$ cat config.mk
export PLATFORM = ihp-sg13g2
export DESIGN_NAME = cordic_seq_flat
export DESIGN_NICKNAME = d
export VERILOG_FILES = /design/src/rtl/cordic_seq_if.sv /design/src/rtl/cordic_seq.sv /design/src/flat_wrapper.sv
export SDC_FILE = /design/constraint.sdc
export NUM_CORES = 1
export LEC_CHECK = 0
export ABC_AREA = 1
export BUFFER_PORTS_ARGS = -buffer_cell sg13g2_buf_2
export CELL_PAD_IN_SITES_DETAIL_PLACEMENT = 1
export CELL_PAD_IN_SITES_GLOBAL_PLACEMENT = 2
export CORE_MARGIN = 25
export CORE_UTILIZATION = 40
export CTS_CLUSTER_DIAMETER = 60
export DETAILED_ROUTE_END_ITERATION = 8
export GPL_ROUTABILITY_DRIVEN = 0
export GPL_TIMING_DRIVEN = 0
export PLACE_DENSITY_LB_ADDON = 0.05
export SYNTH_ARGS = -nofsm -noshare
export SYNTH_HDL_FRONTEND = slang
export SYNTH_SLANG_ARGS = --single-unit
$ cat constraint.sdc
create_clock -name clk -period 5.1 [get_ports clk]
set_input_delay 1.02 -clock clk [delete_from_list [all_inputs] [get_ports clk]]
set_output_delay 1.02 -clock clk [all_outputs]
set_load 0.03 [all_outputs]
$ cat src/rtl/cordic_seq_if.sv
// Handshake bundle between the NCO phase sequencer, the CORDIC core and the
// octant mirror stage.
interface cordic_seq_if #(
    parameter int PHASE_W = 32,
    parameter int ANGLE_W = 16
);
    logic               en;
    logic               sample_tick;
    logic [PHASE_W-1:0] fcw;
    logic               fcw_ld;
    logic               cordic_start;
    logic [ANGLE_W-1:0] cordic_angle;
    logic               cordic_done;
    logic [2:0]         index_qua;
    logic               trans_in;
    logic               overrun;
    logic               timeout;

    modport slave (
        input  en, sample_tick, fcw, fcw_ld, cordic_done,
        output cordic_start, cordic_angle, index_qua, trans_in, overrun, timeout
    );

    modport master (
        output en, sample_tick, fcw, fcw_ld, cordic_done,
        input  cordic_start, cordic_angle, index_qua, trans_in, overrun, timeout
    );
endinterface

$ cat src/rtl/cordic_seq.sv
// Phase accumulator and sequencer that feeds one residual angle per sample
// tick to an iterative CORDIC core and forwards its completion to the mirror stage.
//
// state  | meaning
// IDLE   | waiting for an enabled sample tick
// LAUNCH | angle/octant captured, cordic_start issued on exit
// WAIT   | core busy, counting cycles toward the timeout
// ISSUE  | trans_in high for the mirror stage
module cordic_seq #(
    parameter int PHASE_W = 32,
    parameter int ANGLE_W = 16,
    parameter int TMO     = 32
) (
    input logic         clk,
    input logic         reset,
    cordic_seq_if.slave bus
);
    localparam int CNT_W = (TMO > 1) ? $clog2(TMO) : 1;

    typedef enum logic [1:0] {
        S_IDLE   = 2'd0,
        S_LAUNCH = 2'd1,
        S_WAIT   = 2'd2,
        S_ISSUE  = 2'd3
    } state_t;

    state_t             r_state;
    state_t             w_state_nxt;
    logic [CNT_W-1:0]   r_cnt;
    logic [CNT_W-1:0]   w_cnt_nxt;
    logic [PHASE_W-1:0] r_phase;
    logic [PHASE_W-1:0] r_step;
    logic [ANGLE_W-1:0] r_angle;
    logic [2:0]         r_index;
    logic               r_start;
    logic               r_trans;
    logic               r_overrun;
    logic               r_timeout;

    logic               w_tick;
    logic               w_capture;
    logic               w_start_nxt;
    logic               w_trans_nxt;
    logic               w_tmo_set;
    logic [2:0]         w_oct;
    logic [ANGLE_W-1:0] w_res;
    logic               w_unused;

    assign w_tick = bus.en & bus.sample_tick;
    assign w_oct  = r_phase[PHASE_W-1 -: 3];
    assign w_res  = r_phase[PHASE_W-4 -: ANGLE_W];
    // phase LSBs below the residual window never reach the core
    assign w_unused = ^r_phase[PHASE_W-4-ANGLE_W:0];

    always_comb begin
        w_state_nxt = r_state;
        w_cnt_nxt   = '0;
        w_capture   = 1'b0;
        w_start_nxt = 1'b0;
        w_trans_nxt = 1'b0;
        w_tmo_set   = 1'b0;
        case (r_state)
            S_IDLE: begin
                if (w_tick) begin
                    w_capture   = 1'b1;
                    w_state_nxt = S_LAUNCH;
                end
            end
            S_LAUNCH: begin
                w_start_nxt = 1'b1;
                w_state_nxt = S_WAIT;
            end
            S_WAIT: begin
                if (bus.cordic_done) begin
                    w_trans_nxt = 1'b1;
                    w_state_nxt = S_ISSUE;
                end else if (r_cnt == CNT_W'(TMO - 1)) begin
                    w_tmo_set   = 1'b1;
                    w_state_nxt = S_IDLE;
                end else begin
                    w_cnt_nxt = r_cnt + CNT_W'(1);
                end
            end
            S_ISSUE: begin
                w_state_nxt = S_IDLE;
            end
            default: begin
                w_state_nxt = S_IDLE;
            end
        endcase
    end

    always_ff @(posedge clk or negedge reset) begin
        if (!reset) begin
            r_state <= S_IDLE;
            r_cnt   <= '0;
            r_start <= 1'b0;
            r_trans <= 1'b0;
        end else begin
            r_state <= w_state_nxt;
            r_cnt   <= w_cnt_nxt;
            r_start <= w_start_nxt;
            r_trans <= w_trans_nxt;
        end
    end

    // accumulator runs on every enabled tick, even while a sample is in flight
    always_ff @(posedge clk or negedge reset) begin
        if (!reset) begin
            r_phase <= '0;
            r_step  <= '0;
        end else begin
            if (bus.fcw_ld) r_step <= bus.fcw;
            if (w_tick)     r_phase <= r_phase + r_step;
        end
    end

    always_ff @(posedge clk or negedge reset) begin
        if (!reset) begin
            r_angle <= '0;
            r_index <= '0;
        end else if (w_capture) begin
            r_angle <= w_oct[0] ? ~w_res : w_res;
            r_index <= w_oct;
        end
    end

    always_ff @(posedge clk or negedge reset) begin
        if (!reset) begin
            r_overrun <= 1'b0;
            r_timeout <= 1'b0;
        end else begin
            if (w_tick && (r_state != S_IDLE)) r_overrun <= 1'b1;
            if (w_tmo_set)                     r_timeout <= 1'b1;
        end
    end

    assign bus.cordic_start = r_start;
    assign bus.cordic_angle = r_angle;
    assign bus.index_qua    = r_index;
    assign bus.trans_in     = r_trans;
    assign bus.overrun      = r_overrun;
    assign bus.timeout      = r_timeout;
endmodule

$ cat src/flat_wrapper.sv
// flat-port wrapper written by rule: the top's interface ports become plain ports
module cordic_seq_flat 
#(
    parameter int PHASE_W = 32,
    parameter int ANGLE_W = 16,
    parameter int TMO     = 32
)
  (clk, reset, bus_en, bus_sample_tick, bus_fcw, bus_fcw_ld, bus_cordic_done, bus_cordic_start, bus_cordic_angle, bus_index_qua, bus_trans_in, bus_overrun, bus_timeout);
  cordic_seq_if #(.PHASE_W(PHASE_W), .ANGLE_W(ANGLE_W)) bus_i ();
  input logic clk;
  input logic reset;
  input wire logic [$bits(bus_i.en)-1:0] bus_en;
  input wire logic [$bits(bus_i.sample_tick)-1:0] bus_sample_tick;
  input wire logic [$bits(bus_i.fcw)-1:0] bus_fcw;
  input wire logic [$bits(bus_i.fcw_ld)-1:0] bus_fcw_ld;
  input wire logic [$bits(bus_i.cordic_done)-1:0] bus_cordic_done;
  output wire logic [$bits(bus_i.cordic_start)-1:0] bus_cordic_start;
  output wire logic [$bits(bus_i.cordic_angle)-1:0] bus_cordic_angle;
  output wire logic [$bits(bus_i.index_qua)-1:0] bus_index_qua;
  output wire logic [$bits(bus_i.trans_in)-1:0] bus_trans_in;
  output wire logic [$bits(bus_i.overrun)-1:0] bus_overrun;
  output wire logic [$bits(bus_i.timeout)-1:0] bus_timeout;
  assign bus_i.en = bus_en;
  assign bus_i.sample_tick = bus_sample_tick;
  assign bus_i.fcw = bus_fcw;
  assign bus_i.fcw_ld = bus_fcw_ld;
  assign bus_i.cordic_done = bus_cordic_done;
  assign bus_cordic_start = bus_i.cordic_start;
  assign bus_cordic_angle = bus_i.cordic_angle;
  assign bus_index_qua = bus_i.index_qua;
  assign bus_trans_in = bus_i.trans_in;
  assign bus_overrun = bus_i.overrun;
  assign bus_timeout = bus_i.timeout;
  cordic_seq #(.PHASE_W(PHASE_W), .ANGLE_W(ANGLE_W), .TMO(TMO)) u_core (.clk(clk), .reset(reset), .bus(bus_i));
endmodule
# After elaboration in Yosys (flattened, before gate mapping)
# Index checks and enable logic that the tools add are counted.
# op_classes
mux	16
n_eq_ne	6
n_shift	0
add_sub_neg	2
magnitude_cmp	0
div_mod_pow	0
multipliers	0
bitwise_logic	2
n_reduce_logical	4
# op_table
operator	n
32-bit adder	1
16-bit 2-to-1 mux	1
16-bit inverter	1
5-bit 2-to-1 mux	3
1-bit 2-to-1 mux	8
2-bit case mux with 4 select lines	1
2-bit 2-to-1 mux	3
5-bit by 1-bit adder with 5-bit output, second input constant	1
5-bit == test, second input constant	1
2-bit == test, second input constant	2
3-bit by 2-bit != test with 1-bit output, second input constant	1
2-bit by 1-bit == test with 1-bit output, second input constant	1
2-bit zero test	1
2-bit by 1-bit != test with 1-bit output, second input constant	1
2-bit AND reduction	1
2-bit nonzero test	1
1-bit AND	1
1-bit logical AND	1
# totals
latchBits	0
in_bits	38
register_bits	94
out_inout_bits	23
rom_bits	0
ram_bits	0
n_memories	0

# Longest topological paths before layout
# depth
depth_word	4
depth_mapped	35
depth_no_buf	35

# Worst setup path before layout
# OpenSTA, ideal clock, no wires.
# synth_path
path_kind	reg-to-reg
start	register u_core.r_phase[0]
end	register u_core.r_phase[30]
required_ns	4.983
path_buffers	0
stages_incl_launch_ff	35
period_less_slack_ns	2.074
slack_ns	3.026
t_arrival_ns	1.958
cell_sequence	dfrbpq_1 nand2_1 o21ai_1 nand2_2 nand2b_2 nand3_1 nand2b_1 nand3_1 nand2b_2 nand3_1 nand2_1 nand2_2 nand2_2 nand2_2 nand2_1 nand2_2 nand2_2 nand2_2 nand2_1 nand2_2 nand2_2 nand2_2 nand2_2 nand2_1 nand2_2 nand2_2 nand2_2 nand2_2 nand2_2 nand2_1 nand2b_2 nand2_2 nand2b_2 nand3_1 nand2_1
# synth_between
elab_chain_len	1
# synth_rtl
element	line_no	text
from (decl)	cordic_seq.sv:31	logic [PHASE_W-1:0] r_phase;
from (signal assigned)	cordic_seq.sv:114	if (w_tick) r_phase <= r_phase + r_step;
32-bit adder	cordic_seq.sv:114	
# No other way between the ends.
# A chain may end at the register's enable or synchronous reset.

# Worst setup path after layout
# Ends and elaborated chain as after synthesis.

==> results_dict.tcl <==
set metrics [dict create \
    status "finished with violations" \
    violations "max-fanout violations" \
    syn_area_sq_mm 0.00928 \
    grt_busiest_layer "Metal2" \
    ctsResizeCount 0 \
    core-area_sq_mm 0.0224 \
    detail-route-antenna-nets 0 \
    start_util_pct 41.5 \
    synth.distinct_cells 24 \
    n_tap_cell 0 \
    final_cells 741 \
    crit_required_ps 5280 \
    clk_pin_slew_ps 30 \
    crit_top_cell "nand2_2" \
    portBuffers 59 \
    use_metal2_pct 15.6 \
    wire_per_inst_um 25.9 \
    crit_type "register to register" \
    seq_area_sq_mm 0.00460 \
    maxSlewViolCount 0 \
    grt_use_metal3_pct 10.6 \
    vias_per_cell 5.55 \
    gr-total-overflow 0 \
    fmax_mhz 416 \
    n_fill_cell 1602 \
    setup_tns_ps 0 \
    ioPinCount 61 \
    fin_crit_sh_pct 47.1 \
    synthesis.nets 668 \
    critPathBufInv 0 \
    power_density_mw_per_mm2 276 \
    placed_cells 722 \
    post-dp-hpwl_mm 15.4 \
    skew_ps 6.87 \
    cts_root_buf "buf_8" \
    drv_fanout 1 \
    critPathMaxStageDelay_ps 200 \
    die_w_um 202 \
    die_area_sq_mm 0.0409 \
    grt_pass1_wl_mm 30.2 \
    slew_headroom_pct 87.1 \
    nNetsFinal 779 \
    hold_slack_ps 266 \
    maxCapViolations 0 \
    row_count 39 \
    cts_setup_buffers 0 \
    synth_seq_area_share_pct 49.6 \
    worstPathMaxFanout 2 \
    critPathTopFamily "simple AND/OR/NAND/NOR gates" \
    cts-buffers-inserted 17 \
    antenna_found_initial 0 \
    drive_gt1_share_pct 17.8 \
    hold_buffers 0 \
    ys_seq_elements 94 \
    hold_viol_final 0 \
    start_kind "register" \
    min_path_type "register to register" \
    grt_util_metal4_pct 0 \
    cts.sink_count 94 \
    grt_pass1_vias 4667 \
    areaGrowthSynthToFinish_pct 16.5 \
    num_vias 4114 \
    slowest_stage "dfrbpq_1" \
    clk_path_buf_depth 2 \
    antennaDiodeCount 0 \
    ys_warn_count 1 \
    drc 0 \
    arrival_ps 2580 \
    design_area_sq_mm 0.0108 \
    dpl_cell_area_sq_mm 0.0101 \
    peakVddDrop_v 0.00382 \
    first_pass_iters 4 \
    min_period_ps 2400 \
    grt_max_degree 17 \
    cts_max_level 4 \
    layout_commonest_cell "nand2_1" \
    multiInputGateArea_sq_mm 0.00411 \
    syn_avg_cell_area_sq_um 14.7 \
    totalWireLength_mm 19.2 \
    die_h_um 202 \
    grt_usage_pct 6.40 \
    setup_viol 0 \
    drtIter0Drc 126 \
    rsz0062_at_grt "no" \
    final_cell_mix "128 x nand2_1, 94 x dfrbpq_1, 72 x inv_1, 65 x nor2_1, 59 x buf_2" \
    syn_inst 630 \
    clock_latency_ps 300 \
    cts_tree "done" \
    crit_path_end_kind "register" \
    p_leak_nw 713 \
    tightest_slew_ps 324 \
]
-- report_power, final --
part / switching, mW / internal (mW)
clock: 0.221 / 0.470
sequential: 0.104 / 1.29
combinational: 0.522 / 0.377
total: 0.847 / 2.14
-- per-stage QoR --
| stage | util [%] | total power [mW] | setup WS, ps |
|---|---|---|---|
| CTS | 48.4 | 3.02 | 2620 |
| floorplan | - | 2.06 | 3030 |
| finish | 48.4 | 2.98 | 2700 |
| detailed placement | 45.0 | 2.31 | 2670 |
| global placement | 43.9 | 2.27 | 2610 |
| global route | 48.4 | 3.15 | 2360 |
-- cells by family (layout without fill, tap and decap cells) --
logic type / Yosys count / after routing / share of synthesized area [%]
buf+inv: 92 / 203 / 6.12
simple gates: 290 / 290 / 25.8
compound gates: 103 / 103 / 10.1
flops: 94 / 94 / 49.6
xor+xnor: 43 / 43 / 6.73
mux: 8 / 8 / 1.58
-- Yosys cell counts --
cell type | n | area (sq um)
and2_1 | 1 | 9.07
o21ai_1 | 49 | 445
xnor2_1 | 21 | 305
nor3_1 | 4 | 36.3
inv_4 | 1 | 10.9
mux2_2 | 1 | 20.0
and3_1 | 1 | 12.7
nand2_2 | 44 | 479
nor2_1 | 65 | 472
nor2b_1 | 1 | 9.07
inv_1 | 70 | 381
inv_2 | 2 | 14.5
xor2_1 | 22 | 319
nand2_1 | 128 | 929
nand2b_2 | 6 | 87.1
dfrbpq_1 | 94 | 4600
nand2b_1 | 28 | 254
a21o_1 | 1 | 12.7
buf_1 | 17 | 123
mux2_1 | 7 | 127
a21oi_1 | 53 | 481
buf_4 | 1 | 14.5
nand3_1 | 12 | 109
buf_8 | 1 | 23.6
-- layer usage --
layer	up-vias	wire length [um]
Metal1	2262	-
Metal2	1842	10600
Metal3	10	8500
Metal4	0	68
Metal5	-	0
-- area by class of cell --
cell class	count	area share (%)
buffer	19	1.49
clock buffer	17	6.93
clock inverter	2	0.101
inverter	73	3.76
multi-input combinational	444	38.0
sequential	94	42.6
timing repair buffer	92	7.16
-- state kept, by name, summed over array words and instances (netlist names) --
register                 flops
u_core.r_phase              32
u_core.bus.timeout           1
u_core.r_state               2
u_core.bus.cordic_start      1
u_core.bus.index_qua         3
u_core.r_cnt                 5
u_core.r_step               32
u_core.bus.trans_in          1
u_core.bus.overrun           1
u_core.bus.cordic_angle     16
-- worst reg2reg max path: cells and delay by family, from the launching register on --
| kind | cells | stage delay [ps] |
|---|---|---|
| and+or+nand+nor | 33 | 1910 |
| DFF | 1 | 200 |
| AOI/OAI and AO/OA | 1 | 180 |
-- path summary, 6_finish.rpt --
path	cells past startpoint	startpoint	slack, ps	endpoint
max	34	u_core.r_phase[0]$_DFFE_PN0P_	2700	u_core.r_phase[30]$_DFFE_PN0P_
min	1	u_core.r_cnt[0]$_DFF_PN0_	270	u_core.r_cnt[0]$_DFF_PN0_
max reg2reg	34	u_core.r_phase[0]$_DFFE_PN0P_	2700	u_core.r_phase[30]$_DFFE_PN0P_
min reg2reg	1	u_core.r_cnt[0]$_DFF_PN0_	270	u_core.r_cnt[0]$_DFF_PN0_
max in group asynchronous	4	reset	3430	u_core.bus.cordic_angle[8]$_DFFE_PN0P_
min in group asynchronous	2	reset	1070	u_core.r_step[12]$_DFFE_PN0P_
Note: power is estimated with default switching activity, not from simulation.
